[config.mk]
export PLATFORM = ihp-sg13g2
export DESIGN_NAME = stream_accum
export DESIGN_NICKNAME = d
export VERILOG_FILES = /design/src/rtl/stream_accum.sv
export SDC_FILE = /design/constraint.sdc
export NUM_CORES = 1
export LEC_CHECK = 0
export ABC_AREA = 1
export BUFFER_PORTS_ARGS = -buffer_cell sg13g2_buf_2
export CAP_MARGIN = 10
export CORE_MARGIN = 35
export CORE_UTILIZATION = 40
export DETAILED_ROUTE_END_ITERATION = 8
export SLEW_MARGIN = 20
export SYNTH_ARGS = -nofsm -noshare
export SYNTH_HDL_FRONTEND = slang
export SYNTH_SLANG_ARGS = --single-unit
[constraint.sdc]
create_clock -name clk_i -period 1.8 [get_ports clk_i]
set_input_delay 0.27 -clock clk_i [delete_from_list [all_inputs] [get_ports clk_i]]
set_output_delay 0.27 -clock clk_i [all_outputs]
set_load 0.05 [all_outputs]
[src/rtl/stream_accum.sv]
// Streaming reducer: after a start command, accepts n samples over valid/ready
// and reduces them (wrap sum, saturating sum, min, max) to one held result.
module stream_accum #(
    parameter int DATA_W = 8,
    parameter int CNT_W  = 8,
    parameter int SUM_W  = 16,
    parameter bit SIGNED = 1'b0
) (
    input  logic              clk_i,
    input  logic              rst_ni,
    input  logic              start_i,
    input  logic [CNT_W-1:0]  n_i,
    input  logic [1:0]        mode_i,
    input  logic [DATA_W-1:0] data_i,
    input  logic              valid_i,
    output logic              ready_o,
    output logic              busy_o,
    output logic              done_o,
    output logic [SUM_W-1:0]  result_o,
    output logic              overflow_o
);

    localparam logic [1:0] S_IDLE = 2'd0;
    localparam logic [1:0] S_RUN  = 2'd1;
    localparam logic [1:0] S_DONE = 2'd2;

    localparam logic [1:0] M_WRAP = 2'd0;
    localparam logic [1:0] M_MIN  = 2'd1;
    localparam logic [1:0] M_MAX  = 2'd2;
    localparam logic [1:0] M_SAT  = 2'd3;

    logic [1:0]        state, state_nxt;
    logic [CNT_W-1:0]  n_q, cnt;
    logic [1:0]        mode_q;
    logic [SUM_W-1:0]  acc, acc_nxt;
    logic              ovf_q, ovf_nxt;

    logic [SUM_W-1:0]        ext;
    logic signed [SUM_W-1:0] ext_s, acc_s;
    logic [SUM_W:0]          sum_x;
    logic                    add_ovf, smaller, larger, accept, last;

    function automatic logic [SUM_W-1:0] ext_fn(input logic [DATA_W-1:0] d);
        if (SIGNED)
            return SUM_W'($signed(d));
        else
            return SUM_W'(d);
    endfunction

    // On signed overflow both operands share a sign, so acc's sign picks the rail.
    function automatic logic [SUM_W-1:0] sat_fn(input logic             ovf,
                                                input logic             neg,
                                                input logic [SUM_W-1:0] wrapped);
        if (!ovf)
            return wrapped;
        else if (!SIGNED)
            return '1;
        else if (neg)
            return {1'b1, {(SUM_W-1){1'b0}}};
        else
            return {1'b0, {(SUM_W-1){1'b1}}};
    endfunction

    always_comb begin
        ext     = ext_fn(data_i);
        ext_s   = $signed(ext);
        acc_s   = $signed(acc);
        sum_x   = {1'b0, acc} + {1'b0, ext};
        add_ovf = SIGNED ? ((acc[SUM_W-1] == ext[SUM_W-1]) && (sum_x[SUM_W-1] != acc[SUM_W-1]))
                         : sum_x[SUM_W];
        smaller = SIGNED ? (ext_s < acc_s) : (ext < acc);
        larger  = SIGNED ? (ext_s > acc_s) : (ext > acc);
        accept  = (state == S_RUN) && valid_i;
        last    = (cnt == n_q - CNT_W'(1));

        acc_nxt = acc;
        ovf_nxt = ovf_q;
        case (mode_q)
            M_WRAP: begin
                acc_nxt = sum_x[SUM_W-1:0];
                ovf_nxt = ovf_q | add_ovf;
            end
            M_SAT: begin
                acc_nxt = sat_fn(add_ovf, acc[SUM_W-1], sum_x[SUM_W-1:0]);
                ovf_nxt = ovf_q | add_ovf;
            end
            M_MIN:   acc_nxt = ((cnt == '0) || smaller) ? ext : acc;
            M_MAX:   acc_nxt = ((cnt == '0) || larger)  ? ext : acc;
            default: acc_nxt = acc;
        endcase
    end

    always_comb begin
        state_nxt = state;
        case (state)
            S_IDLE:  if (start_i) state_nxt = (n_i != '0) ? S_RUN : S_DONE;
            S_RUN:   if (accept && last) state_nxt = S_DONE;
            S_DONE:  state_nxt = S_IDLE;
            default: state_nxt = S_IDLE;
        endcase
    end

    // Status outputs are registered from the next state so they align with state.
    always_ff @(posedge clk_i or negedge rst_ni) begin
        if (!rst_ni) begin
            state      <= S_IDLE;
            ready_o    <= 1'b0;
            busy_o     <= 1'b0;
            done_o     <= 1'b0;
            n_q        <= '0;
            mode_q     <= '0;
            cnt        <= '0;
            acc        <= '0;
            ovf_q      <= 1'b0;
            result_o   <= '0;
            overflow_o <= 1'b0;
        end else begin
            state   <= state_nxt;
            ready_o <= (state_nxt == S_RUN);
            busy_o  <= (state_nxt != S_IDLE);
            done_o  <= (state_nxt == S_DONE);
            case (state)
                S_IDLE: begin
                    if (start_i) begin
                        if (n_i != '0) begin
                            n_q    <= n_i;
                            mode_q <= mode_i;
                            cnt    <= '0;
                            acc    <= '0;
                            ovf_q  <= 1'b0;
                        end else begin
                            result_o   <= '0;
                            overflow_o <= 1'b0;
                        end
                    end
                end
                S_RUN: begin
                    if (accept) begin
                        cnt   <= cnt + CNT_W'(1);
                        acc   <= acc_nxt;
                        ovf_q <= ovf_nxt;
                        if (last) begin
                            result_o   <= acc_nxt;
                            overflow_o <= ovf_nxt;
                        end
                    end
                end
                default: ;
            endcase
        end
    end

endmodule

# Word-level counts from Yosys, hierarchy flattened
# Index checks and enable logic that the tools add are counted.
# word_totals
ff_bits,57
in_bits,22
out_inout_bits,20
word_cells,74
# classes
addsub,3
magnitude_cmp,2
n_eq_ne,12
n_mux,31
bitwise,1
reduce_logical,14
# ops
cell,n
2-to-1 mux 16 bit,10
case mux 16 bit (2 select lines),2
case mux 16 bit (4 select lines),1
2-to-1 mux 8 bit,3
adder 16 x 8 -> 17 bit,1
> comparator 8 x 16 -> 1 bit,1
less-than comparator 8 x 16 -> 1 bit,1
case mux 8 bit (2 select lines),1
!= test 2 bit (second input constant),5
adder 8 x 1 -> 8 bit (second input constant),1
== test 8 bit,1
logical NOT 8 bit,1
2-to-1 mux 1 bit,8
nonzero test 8 bit,1
subtractor 8 x 1 -> 8 bit (second input constant),1
== test 2 x 1 -> 1 bit (second input constant),3
== test 2 bit (second input constant),3
2-to-1 mux 2 bit,3
AND reduction 5 bit,1
logical NOT 2 bit,2
case mux 1 bit (2 select lines),2
case mux 2 bit (2 select lines),1
AND reduction 4 bit,1
nonzero test 2 bit,2
5 further kinds,7

# Depth between registers and ports, before layout
# Gate-level depths: netlist of run 1.
# logic_depth
depth_word,7
depth_mapped,21

# Least setup slack after synthesis of run 1
# Ideal clock, no wire load.
# synth_path
path_type,input port to flip-flop
start,in data_i[0]
end,reg result_o[15]
setup_ps,118
arrival_ps,1857
required_time_ps,1682
slack_ps,-175
cell_stages,20
path_cell_list,nand2_2 > o21ai_1 > nand2_2 > nand2_2 > nand2_2 > nand3_1 > nand3_1 > nand2_2 > nand2_2 > nand2_2 > nand2_2 > nand2_2 > nand4_1 > nor3_2 > nand4_1 > nor2_2 > nor2b_2 > nand2_2 > nand3_1 > nand2_1
# synth_via
elab_chain_cells,7
elab_cells_between_ends,12
classes_between,1 x add/sub; 2 x order compare; 7 x mux; 2 x reduce/logical
# synth_lines
element,line,source
start: declaration,14,"input logic [DATA_W-1:0] data_i,"
> comparator 8 x 16 -> 1 bit / less-than comparator 8 x 16 -> 1 bit (equally long branches),"72, 71",
logical OR 1 bit (on tied branches),"88, 87",
2-to-1 mux 16 bit (on tied branches),"88, 87",
case mux 16 bit (4 select lines) (*),78,case (mode_q)
2-to-1 mux 16 bit (*),142,if (last) begin
2-to-1 mux 16 bit (*),138,if (accept) begin
case mux 16 bit (2 select lines) (*),122,case (state)
end signal: assignment,143,result_o <= acc_nxt;
end: declaration,19,"output logic [SUM_W-1:0] result_o,"
# Mark *: on every way between the ends. The rest lies on a longest branch, timed or not. The select of a mux whose other input is x is not followed.
# A chain may end at the register's enable or synchronous reset.

# Worst setup path in the final report of run 1
# layout_path
start,reg acc[2]
end,reg result_o[5]
# layout_via
elab_chain_cells,7
elab_cells_between_ends,12
classes_between,1 x add/sub; 2 x order compare; 7 x mux; 2 x reduce/logical
# layout_lines
element,line,source
start: declaration,35,"logic [SUM_W-1:0] acc, acc_nxt;"
start signal: assignment,140,acc <= acc_nxt;
> comparator 8 x 16 -> 1 bit / less-than comparator 8 x 16 -> 1 bit (equally long branches),"72, 71",
logical OR 1 bit (on tied branches),"88, 87",
2-to-1 mux 16 bit (on tied branches),"88, 87",
case mux 16 bit (4 select lines) (*),78,
2-to-1 mux 16 bit (*),142,
2-to-1 mux 16 bit (*),138,
case mux 16 bit (2 select lines) (*),122,
# Marks and branches as above.

==> flow_metrics.env, run 1 <==
export IMPL_dpl_hpwl_um=10440
export IMPL_seqPwrFrac_pct=47.6
export IMPL_core_region_area_mm2=0.01492
export IMPL_track_usage_pct=4.721
export IMPL_ff2ff_path_depth=25
export IMPL_netSwitchingFraction_pct=36.62
export IMPL_netlist_top_cells_count="94 x nand2_1, 55 x dfrbpq_1, 53 x nor2_1"
export IMPL_fin_util_pct=49.55
export IMPL_crit_path_top_delay_cell="dfrbpq_1"
export IMPL_gp_congestion=0.4928
export IMPL_num_rows=32
export IMPL_yosysMostFrequentCell="nand2_1"
export IMPL_vias_per_cell=5.736
export IMPL_hold_slack_ns=0.2050
export IMPL_synth_top_cell_area_share_pct=43.90
export IMPL_peakVddDrop_uv=13440
export IMPL_postSynthNetCount=482
export IMPL_whs_path_depth=3
export IMPL_fin_crit_sh_pct=118.5
export IMPL_htree_levels=3
export IMPL_hold_end="n_q[4]$_DFFE_PN0P_"
export IMPL_rsz0062_at_grt="true"
export IMPL_fp_dieH_um=193.9
export IMPL_area_growth_pct=20.46
export IMPL_p_switching_mw=1.980
export IMPL_reg2reg_from="acc[2]$_DFFE_PN0P_"
export IMPL_setup_viol=34
export IMPL_cp_common_cell="buf_1"
export IMPL_drive_above_1_share_pct=15.28
export IMPL_overflow=0
export IMPL_grt_pass1_vias=3335
export IMPL_grt_antenna_before_repair=0
export IMPL_outcome="complete, but fails checks"
export IMPL_io_pins=42
export IMPL_relSlewSlack_pct=85.31
export IMPL_holdCritStartpoint="n_i[4]"
export IMPL_port_buffer_count=41
export IMPL_power_density_mw_per_mm2=731.4
export IMPL_cts_made_buffers=9
export IMPL_drtPass1Iterations=4
export IMPL_yosysUniqueCellTypes=29
export IMPL_cp_max_fo=4
export IMPL_insertion_delay_ns=0.24
export IMPL_violations="negative setup slack"
export IMPL_antenna_cells=0
export IMPL_final_nets=625
export IMPL_vias=3453
export IMPL_ys_seq_elements=55
export IMPL_wl_per_cell_um=22.01
export IMPL_cts_sinks=55
export IMPL_p_leak_nw=495.0
export IMPL_drv_slew=0
export IMPL_wl_um=13250
export IMPL_fin_ws_ns=-0.3334
export IMPL_crit_type="register to register"
export IMPL_ys_warn_count=1
export IMPL_drt_iter0_drc=151
export IMPL_rr_endpoint="result_o[5]$_DFFE_PN0P_"
export IMPL_start_util_pct=41.14
export IMPL_place_area_mm2=0.006940
export IMPL_slowest_delay_ns=0.22
export IMPL_hold_violations=0
export IMPL_grt_pass1_wl_um=20650
export IMPL_drc_errors=0
export IMPL_startpoint_type="register"
export IMPL_hp_class="input port to register"
export IMPL_p_int_mw=3.427
export IMPL_tightest_slew_ns=0.3684
export IMPL_cp_top_family="buffers and inverters"
export IMPL_hold_buffers=0
export IMPL_syn_avg_cell_area_um2=13.34
export IMPL_fin_area_mm2=0.007394
export IMPL_clk_path_buf_depth=2
export IMPL_cts_root_buf="buf_4"
export IMPL_critPathRequiredTime_ns=1.92
export IMPL_dieWidth_um=193.9
export IMPL_die_area_mm2=0.03759
export IMPL_synthFlopType="dfrbpq_1"
export IMPL_drv_fanout=0
export IMPL_tap_cells=0
export IMPL_skew_ns=0.004330
export IMPL_synth_area_leaders="dfrbpq_1 44%, nand2_1 11%, nor2_1 6.3%"
export IMPL_cts_tree="built"
export IMPL_clk_pin_slew_ns=0.05
export IMPL_cap_violations=0
export IMPL_p_clk_share_pct=8.1
export IMPL_seq_area_frac_synth_pct=43.90
export IMPL_worstSetupEndpointType="register"
export IMPL_critPathBufInv=13
export IMPL_reg2reg_slack_ns=-0.33
export IMPL_grt_max_degree=9
export IMPL_cp_data_arrival_time_ns=2.26
export IMPL_min_period_ns=2.133
export IMPL_synth_top_area_cell="dfrbpq_1"
export IMPL_netlist_area_mm2=0.006138
export IMPL_max_freq_mhz=468.7
export IMPL_combinationalPowerShare_pct=44.3
export IMPL_syn_inst=460
export IMPL_n_fill_cell=938
export IMPL_ant_nets=0
through the flow:
step / std cells / setup TNS [ns] / total power, mW / setup slack, ns
2_1_floorplan: 460 / -5.136 / 4.108 / -0.1733
3_3_place_gp: 561 / -6.853 / 4.708 / -0.2611
3_5_place_dp: 561 / -10.76 / 4.775 / -0.3869
4_1_cts: 593 / -3.807 / 5.348 / -0.1690
5_1_grt: 602 / -12.89 / 5.786 / -0.5356
6_report: 602 / -5.361 / 5.408 / -0.3334
final cells by class:
class	count	area, um^2	share of cell area, %
clock buffers	9	130.6	1.767
repair buffers	151	1239	16.76
flip-flops and latches	55	2696	36.47
multi-input cells	336	3048	41.23
clock inverters	1	5.443	0.07362
inverters	50	274.0	3.706
worst reg2reg max path, stage by stage (launching register included):
cell,delay (ns)
dfrbpq_1,0.22
nand2b_1,0.10
nand2_1,0.08
nand2_2,0.06
nand2_2,0.06
nand2_2,0.04
nand3_1,0.09
buf_1,0.09
buf_1,0.07
buf_1,0.07
buf_1,0.06
buf_1,0.07
buf_1,0.07
buf_1,0.08
buf_1,0.06
buf_1,0.07
buf_1,0.07
buf_1,0.07
buf_1,0.06
buf_1,0.06
a21oi_1,0.08
nor2_1,0.06
a21oi_1,0.09
nand3_1,0.15
nand3_1,0.07
nand2_1,0.05
what timing repair did:
item / in CTS / in global routing
endpoints found under the setup margin: 34 / 35
setup buffers: 22 / 14
hold endpoints to repair: 0 / 0
gates resized for setup: 14 / 6
pin swaps: 11 / 9
worst max-delay path by stage:
stage | slack [ns] | from | cells past startpoint | to
CTS | -0.17 | acc[1]$_DFFE_PN0P_ | 20 | result_o[2]$_DFFE_PN0P_
detailed placement | -0.39 | data_i[0] | 20 | result_o[3]$_DFFE_PN0P_
floorplan | -0.17 | data_i[0] | 20 | result_o[15]$_DFFE_PN0P_
global route | -0.54 | acc[2]$_DFFE_PN0P_ | 25 | result_o[5]$_DFFE_PN0P_
finish | -0.33 | acc[2]$_DFFE_PN0P_ | 25 | result_o[5]$_DFFE_PN0P_
global placement | -0.26 | data_i[0] | 20 | result_o[3]$_DFFE_PN0P_
flip-flops by register name, summed over array words and instances (netlist names):
register / flops
acc: 16
busy_o: 1
cnt: 8
done_o: 1
mode_q: 2
n_q: 8
overflow_o: 1
ovf_q: 1
result_o: 16
state: 1
power groups by stage:
stage	sequential [mW]	combinational, mW	clock, mW
3_5_place_dp	2.60	2.18	0
2_1_floorplan	2.75	1.36	0
3_3_place_gp	2.58	2.12	0
6_report	2.57	2.40	0.437
5_1_grt	2.61	2.68	0.492
4_1_cts	2.58	2.32	0.450
per-layer routing:
layer,global-route usage (%),wire [um],up-vias
Metal1,-,-,1834
Metal3,7.279,5536,83
Metal4,0,492,0
Metal5,0,0,-
Metal2,12.12,7221,1536
placed cells by master, fill, tap and decap left out, drive strengths merged:
cell type | Yosys | routed
nor2b | 7 | 7
xor2 | 4 | 4
nand2 | 105 | 105
xnor2 | 13 | 13
nor2 | 55 | 55
nand4 | 6 | 6
mux2 | 1 | 1
nor4 | 6 | 6
a221oi | 1 | 1
nand2b | 6 | 6
and2 | 1 | 1
inv | 50 | 51
nand3b | 2 | 2
o21ai | 27 | 27
a21o | 2 | 2
a21oi | 38 | 38
buf | 19 | 160
a22oi | 11 | 11
dfrbpq | 55 | 55
nand3 | 41 | 41
nor3 | 10 | 10
cells by family after synthesis:
family / share of synthesized area (%)
flops: 43.90
xor+xnor: 4.020
simple gates: 32.02
mux: 0.2956
compound gates: 12.20
buf+inv: 7.568
Note: power is estimated with default switching activity, not from simulation.
==> run 2, diff against run 1 <==
- CTS_BUF_LIST: not set -> sg13g2_buf_8
==> run 2 against run 1 <==
Net effect: clock power is 49% higher; sequential share of layout area hardly changed; non-clock buffer count is 12 lower; highest routed layer unchanged; largest cell class unchanged; wire length is 1.8% lower; sequential cell count stayed put; combinational power is 3% lower; the flow still finishes with violations (negative setup slack); clock-buffer cell count stayed put; first-iteration DRC count is 2.6% lower; cell count is 2.0% lower; critical path type unchanged; sequential power hardly changed; setup slack better by 0.14 ns.
==> flow_metrics.env, run 2 (same netlist as run 1, synthesis figures left out) <==
export IMPL_multi_input_comb_area_mm2=0.003048
export IMPL_grt_antenna_before_repair=0
export IMPL_dieWidth_um=193.9
export IMPL_fin_ws_ns=-0.1935
export IMPL_rsz0062_at_grt="true"
export IMPL_insertion_delay_ns=0.18
export IMPL_min_period_ns=1.994
export IMPL_largestRegisters="acc: 16 flops, result_o: 16 flops"
export IMPL_fin_util_pct=49.50
export IMPL_cap_violations=0
export IMPL_critPathRequiredTime_ns=1.86
export IMPL_wl_metal3_um=5460
export IMPL_setup_viol=34
export IMPL_drive_above_1_share_pct=15.42
export IMPL_area_growth_pct=20.34
export IMPL_core_region_area_mm2=0.01492
export IMPL_wl_per_cell_um=22.05
export IMPL_hold_violations=0
export IMPL_violations="negative setup slack"
export IMPL_place_area_mm2=0.006940
export IMPL_fp_dieH_um=193.9
export IMPL_layout_common_cells="89 x nand2_1, 88 x buf_1, 54 x dfrbpq_1"
export IMPL_cts_sinks=55
export IMPL_vias_per_cell=5.715
export IMPL_post_place_ws_ns=-0.3869
export IMPL_layout_commonest_cell="nand2_1"
export IMPL_routed_wl_metal4_um=206
export IMPL_fin_crit_sh_pct=110.8
export IMPL_peakVddDrop_uv=13300
export IMPL_clk_path_buf_depth=2
export IMPL_gp_congestion=0.4928
export IMPL_worstSetupEndpointType="register"
export IMPL_clk_pin_slew_ns=0.03
export IMPL_cts_tree="built"
export IMPL_grt_pass1_vias=3339
export IMPL_seq_area_mm2=0.002696
export IMPL_metal2_length_um=7343
export IMPL_grt_max_degree=9
export IMPL_skew_ns=0.002711
export IMPL_startpoint_type="register"
export IMPL_dpl_hpwl_um=10440
export IMPL_cts_root_buf="buf_8"
export IMPL_placed_cells_incl_taps=561
export IMPL_drv_slew=0
export IMPL_max_freq_mhz=501.6
export IMPL_ant_nets=0
export IMPL_power_density_mw_per_mm2=752.6
export IMPL_crit_type="register to register"
export IMPL_io_pins=42
export IMPL_power_mw=5.559
export IMPL_htree_levels=3
export IMPL_drtPass1Iterations=4
export IMPL_hold_slack_ns=0.2702
export IMPL_instances_no_fill=590
export IMPL_n_fill_cell=948
export IMPL_vias=3372
export IMPL_tns_ns=-5.055
export IMPL_track_usage_pct=4.729
export IMPL_tap_cells=0
export IMPL_start_util_pct=41.14
export IMPL_drt_iter0_drc=147
export IMPL_grt_pass1_wl_um=20640
export IMPL_port_buffer_count=41
export IMPL_die_area_mm2=0.03759
export IMPL_hp_class="input port to register"
export IMPL_tightest_slew_ns=0.3702
export IMPL_p_leak_nw=495.2
export IMPL_drv_fanout=0
export IMPL_wl_um=13010
export IMPL_antenna_cells=0
export IMPL_cp_max_fo=8
export IMPL_drc_errors=0
export IMPL_final_nets=613
export IMPL_hold_buffers=0
export IMPL_fin_area_mm2=0.007386
export IMPL_num_rows=32
export IMPL_overflow=0
export IMPL_cts_made_buffers=9
export IMPL_relSlewSlack_pct=85.24
export IMPL_cp_data_arrival_time_ns=2.05
export IMPL_outcome="complete, but fails checks"
-- run 2: cell types whose count changed in the layout (fill, tap and decap cells not counted), sizes merged --
cell  change
buf      -12
-- run 2: worst max-delay path, stage by stage, from the launching register on --
cell and delay (ns):
dfrbpq_1 0.19, nand2_2 0.05, o21ai_1 0.14, nand2_2 0.09, nand2_2 0.05, nand2_2 0.05
nand3_1 0.05, nand3_1 0.11, nand2_2 0.06, nand2_2 0.07, nand2_2 0.05, nand2_2 0.05
nand2_2 0.04, nand4_1 0.09, buf_2 0.12, nor4_2 0.12, nand4_1 0.17, buf_4 0.14
nand3_1 0.07, nand3_1 0.11, nand2_1 0.06
-- run 2: power breakdown --
group          internal (mW)  switching [mW]
clock network          0.369           0.280
logic                  0.883            1.44
registers               2.32           0.257
total                   3.58            1.98
-- run 2: final cells by class --
cell class,count,share of cell area (%)
inverter,50,3.709
sequential,55,36.50
clock inverter,1,0.07369
timing repair buffer,139,15.57
clock buffer,9,2.874
multi-input combinational,336,41.27
-- run 2: worst paths after layout --
kind	start	to	slack, ns	depth (start not counted)
max	acc[0]$_DFFE_PN0P_	result_o[2]$_DFFE_PN0P_	-0.19	20
min	n_i[6]	n_q[6]$_DFFE_PN0P_	0.27	3
max reg2reg	acc[0]$_DFFE_PN0P_	result_o[2]$_DFFE_PN0P_	-0.19	20
min reg2reg	result_o[1]$_DFFE_PN0P_	result_o[1]$_DFFE_PN0P_	0.30	2
max in group asynchronous	rst_ni	acc[1]$_DFFE_PN0P_	0.92	3
min in group asynchronous	rst_ni	cnt[7]$_DFFE_PN0P_	0.33	1
-- run 2: what timing repair did --
item / CTS / global route
setup endpoints to repair: 34 / 35
setup buffers: 20 / 2
pin swaps: 5 / 1
gates resized for setup: 15 / 4
-- run 2: layer usage --
| layer | GRT usage (%) | share of wire [%] | vias to the layer above |
|---|---|---|---|
| Metal2 | 12.18 | 56 | 1517 |
| Metal5 | 0 | 0 | - |
| Metal1 | - | - | 1809 |
| Metal4 | 0 | 1.6 | 0 |
| Metal3 | 7.260 | 42 | 46 |
==> run 3, diff against run 2 <==
- CORE_ASPECT_RATIO: not set -> 0.8
==> run 3 against run 2 <==
Net effect: critical endpoint is now result_o[4]$_DFFE_PN0P_; clock-buffer cell count is the same; first-iteration DRC count up 24%; the run still ends with negative setup slack unresolved; register-to-register slack better by 0.04 ns; via count rose by 4.6%; wire length up 8.8%.
==> flow_metrics.env, run 3 (same netlist as run 1, synthesis figures left out) <==
export IMPL_power_density_mw_per_mm2=752.3
export IMPL_num_rows=28
export IMPL_cp_common_cell="nand2_2"
export IMPL_crit_type="register to register"
export IMPL_cp_data_arrival_time_ns=2.01
export IMPL_track_usage_pct=5.189
export IMPL_wl_per_cell_um=23.09
export IMPL_crit_chain="nand2_2, o21ai_1, nand2_2, nand2_2, nand2_2, nand3_1, nand3_1, nand2_2, nand2_2, nand2_2, nand2_2, nand2_2, nand4_1, buf_2, nor4_2, nand4_1, buf_4, nand3_1, nand3_1, nand2_1"
export IMPL_grt_antenna_before_repair=0
export IMPL_skew_ns=0.005909
export IMPL_cts_made_buffers=9
export IMPL_drv_slew=0
export IMPL_netSwitchingFraction_pct=36.03
export IMPL_fin_ws_ns=-0.1513
export IMPL_grt_pass1_wl_um=22800
export IMPL_hp_class="input port to register"
export IMPL_clk_path_buf_depth=2
export IMPL_cts_sinks=55
export IMPL_wl_um=14150
export IMPL_slowest_delay_ns=0.19
export IMPL_post_place_ws_ns=-0.3566
export IMPL_overflow=0
export IMPL_htree_levels=3
export IMPL_crit_path_top_delay_cell="dfrbpq_2"
export IMPL_insertion_delay_ns=0.18
export IMPL_drt_iter0_drc=182
export IMPL_max_freq_mhz=512.5
export IMPL_layout_common_cells="110 x buf_1, 87 x nand2_1, 52 x dfrbpq_1"
export IMPL_largestRegisters="acc: 16 flops, result_o: 16 flops"
export IMPL_cts_root_buf="buf_8"
export IMPL_gp_congestion=0.4822
export IMPL_p_int_mw=3.638
export IMPL_cap_violations=0
export IMPL_ff2ff_path_depth=20
export IMPL_hold_buffers=0
export IMPL_layout_commonest_cell="buf_1"
export IMPL_p_leak_nw=472.1
export IMPL_clk_pin_slew_ns=0.04
export IMPL_drive_above_1_share_pct=15.99
export IMPL_dieWidth_um=208.5
export IMPL_whs_path_depth=3
export IMPL_combinationalPowerShare_pct=43.0
export IMPL_drc_errors=0
export IMPL_violations="negative setup slack"
export IMPL_worstSetupEndpointType="register"
export IMPL_power_mw=5.688
export IMPL_drtPass1Iterations=4
export IMPL_fin_util_pct=51.67
export IMPL_grt_max_degree=9
export IMPL_io_pins=42
export IMPL_fp_dieH_um=180.8
export IMPL_peakVddDrop_uv=11790
export IMPL_core_region_area_mm2=0.01463
export IMPL_final_nets=636
export IMPL_grt_pass1_vias=3583
export IMPL_critPathRequiredTime_ns=1.86
export IMPL_tightest_slew_ns=0.3118
export IMPL_min_period_ns=1.951
export IMPL_cp_max_fo=8
export IMPL_start_util_pct=41.95
export IMPL_dpl_hpwl_um=10920
export IMPL_relSlewSlack_pct=87.57
export IMPL_cts_tree="built"
export IMPL_setup_viol=34
export IMPL_drv_fanout=0
export IMPL_vias=3527
export IMPL_port_buffer_count=41
export IMPL_hold_slack_ns=0.2641
export IMPL_tap_cells=0
export IMPL_hold_violations=0
export IMPL_vias_per_cell=5.754
export IMPL_rsz0062_at_grt="true"
export IMPL_n_fill_cell=897
export IMPL_p_clk_share_pct=11.8
export IMPL_startpoint_type="register"
export IMPL_p_switching_mw=2.049
export IMPL_area_growth_pct=23.17
export IMPL_antenna_cells=0
export IMPL_die_area_mm2=0.03770
export IMPL_fin_crit_sh_pct=108.4
export IMPL_seqPwrFrac_pct=45.2
export IMPL_ant_nets=0
export IMPL_outcome="complete, but fails checks"
[run 3: power by group through the flow]
| stage | sequential (mW) | combinational, mW | clock (mW) |
|---|---|---|---|
| after floorplan | 2.75 | 1.36 | 0 |
| after global placement | 2.58 | 2.16 | 0 |
| after detailed placement | 2.58 | 2.20 | 0 |
| after CTS | 2.57 | 2.40 | 0.686 |
| after global routing | 2.61 | 2.73 | 0.733 |
| final | 2.57 | 2.45 | 0.670 |
[run 3: what timing repair did]
item / 4_1_cts / 5_1_grt
setup endpoints to repair: 34 / 35
pin swaps: 13 / 16
gates resized for setup: 15 / 10
setup buffers: 42 / 7
[run 3: worst max-delay path: cells and delay by family (launching register included)]
kind	cells	cell delay (ns)
AO/OA/AOI/OAI	1	0.14
AND/OR/NAND/NOR	17	1.25
buffers and inverters	2	0.26
flip-flops	1	0.19
[run 3: routing by layer]
metal	wire length [um]	vias up	GRT usage [%]	share of wire (%)
Metal5	21	-	0	0.15
Metal3	6324	75	8.531	45
Metal1	-	1856	-	-
Metal4	376	2	0.03390	2.7
Metal2	7429	1594	12.53	52
[run 3: per-stage QoR]
step	instance area (um^2)	setup TNS, ns	cells
after floorplan	6138	-5.136	460
after global placement	6955	-6.738	563
after detailed placement	6955	-9.960	563
after CTS	7548	-3.136	615
after global routing	7561	-10.22	613
final	7561	-4.282	613
[run 3: path summary, 6_finish.rpt]
check	startpoint	endpoint	slack [ns]
worst min register to register	result_o[0]$_DFFE_PN0P_	result_o[0]$_DFFE_PN0P_	0.29
min in group asynchronous	rst_ni	state[0]$_DFF_PN0_	0.32
worst min-delay path	n_i[6]	n_q[6]$_DFFE_PN0P_	0.26
worst max-delay path	acc[0]$_DFFE_PN0P_	result_o[4]$_DFFE_PN0P_	-0.15
max in group asynchronous	rst_ni	cnt[5]$_DFFE_PN0P_	0.94
worst max register to register	acc[0]$_DFFE_PN0P_	result_o[4]$_DFFE_PN0P_	-0.15
[run 3: final cells by class]
cell class	count	area, um^2	area share (%)
Sequential cell	55	2700	35.71
Timing Repair Buffer	162	1305	17.25
Inverter	50	274.0	3.624
Clock inverter	1	5.443	0.07199
Clock buffer	9	212.3	2.808
Multi-Input combinational cell	336	3065	40.53
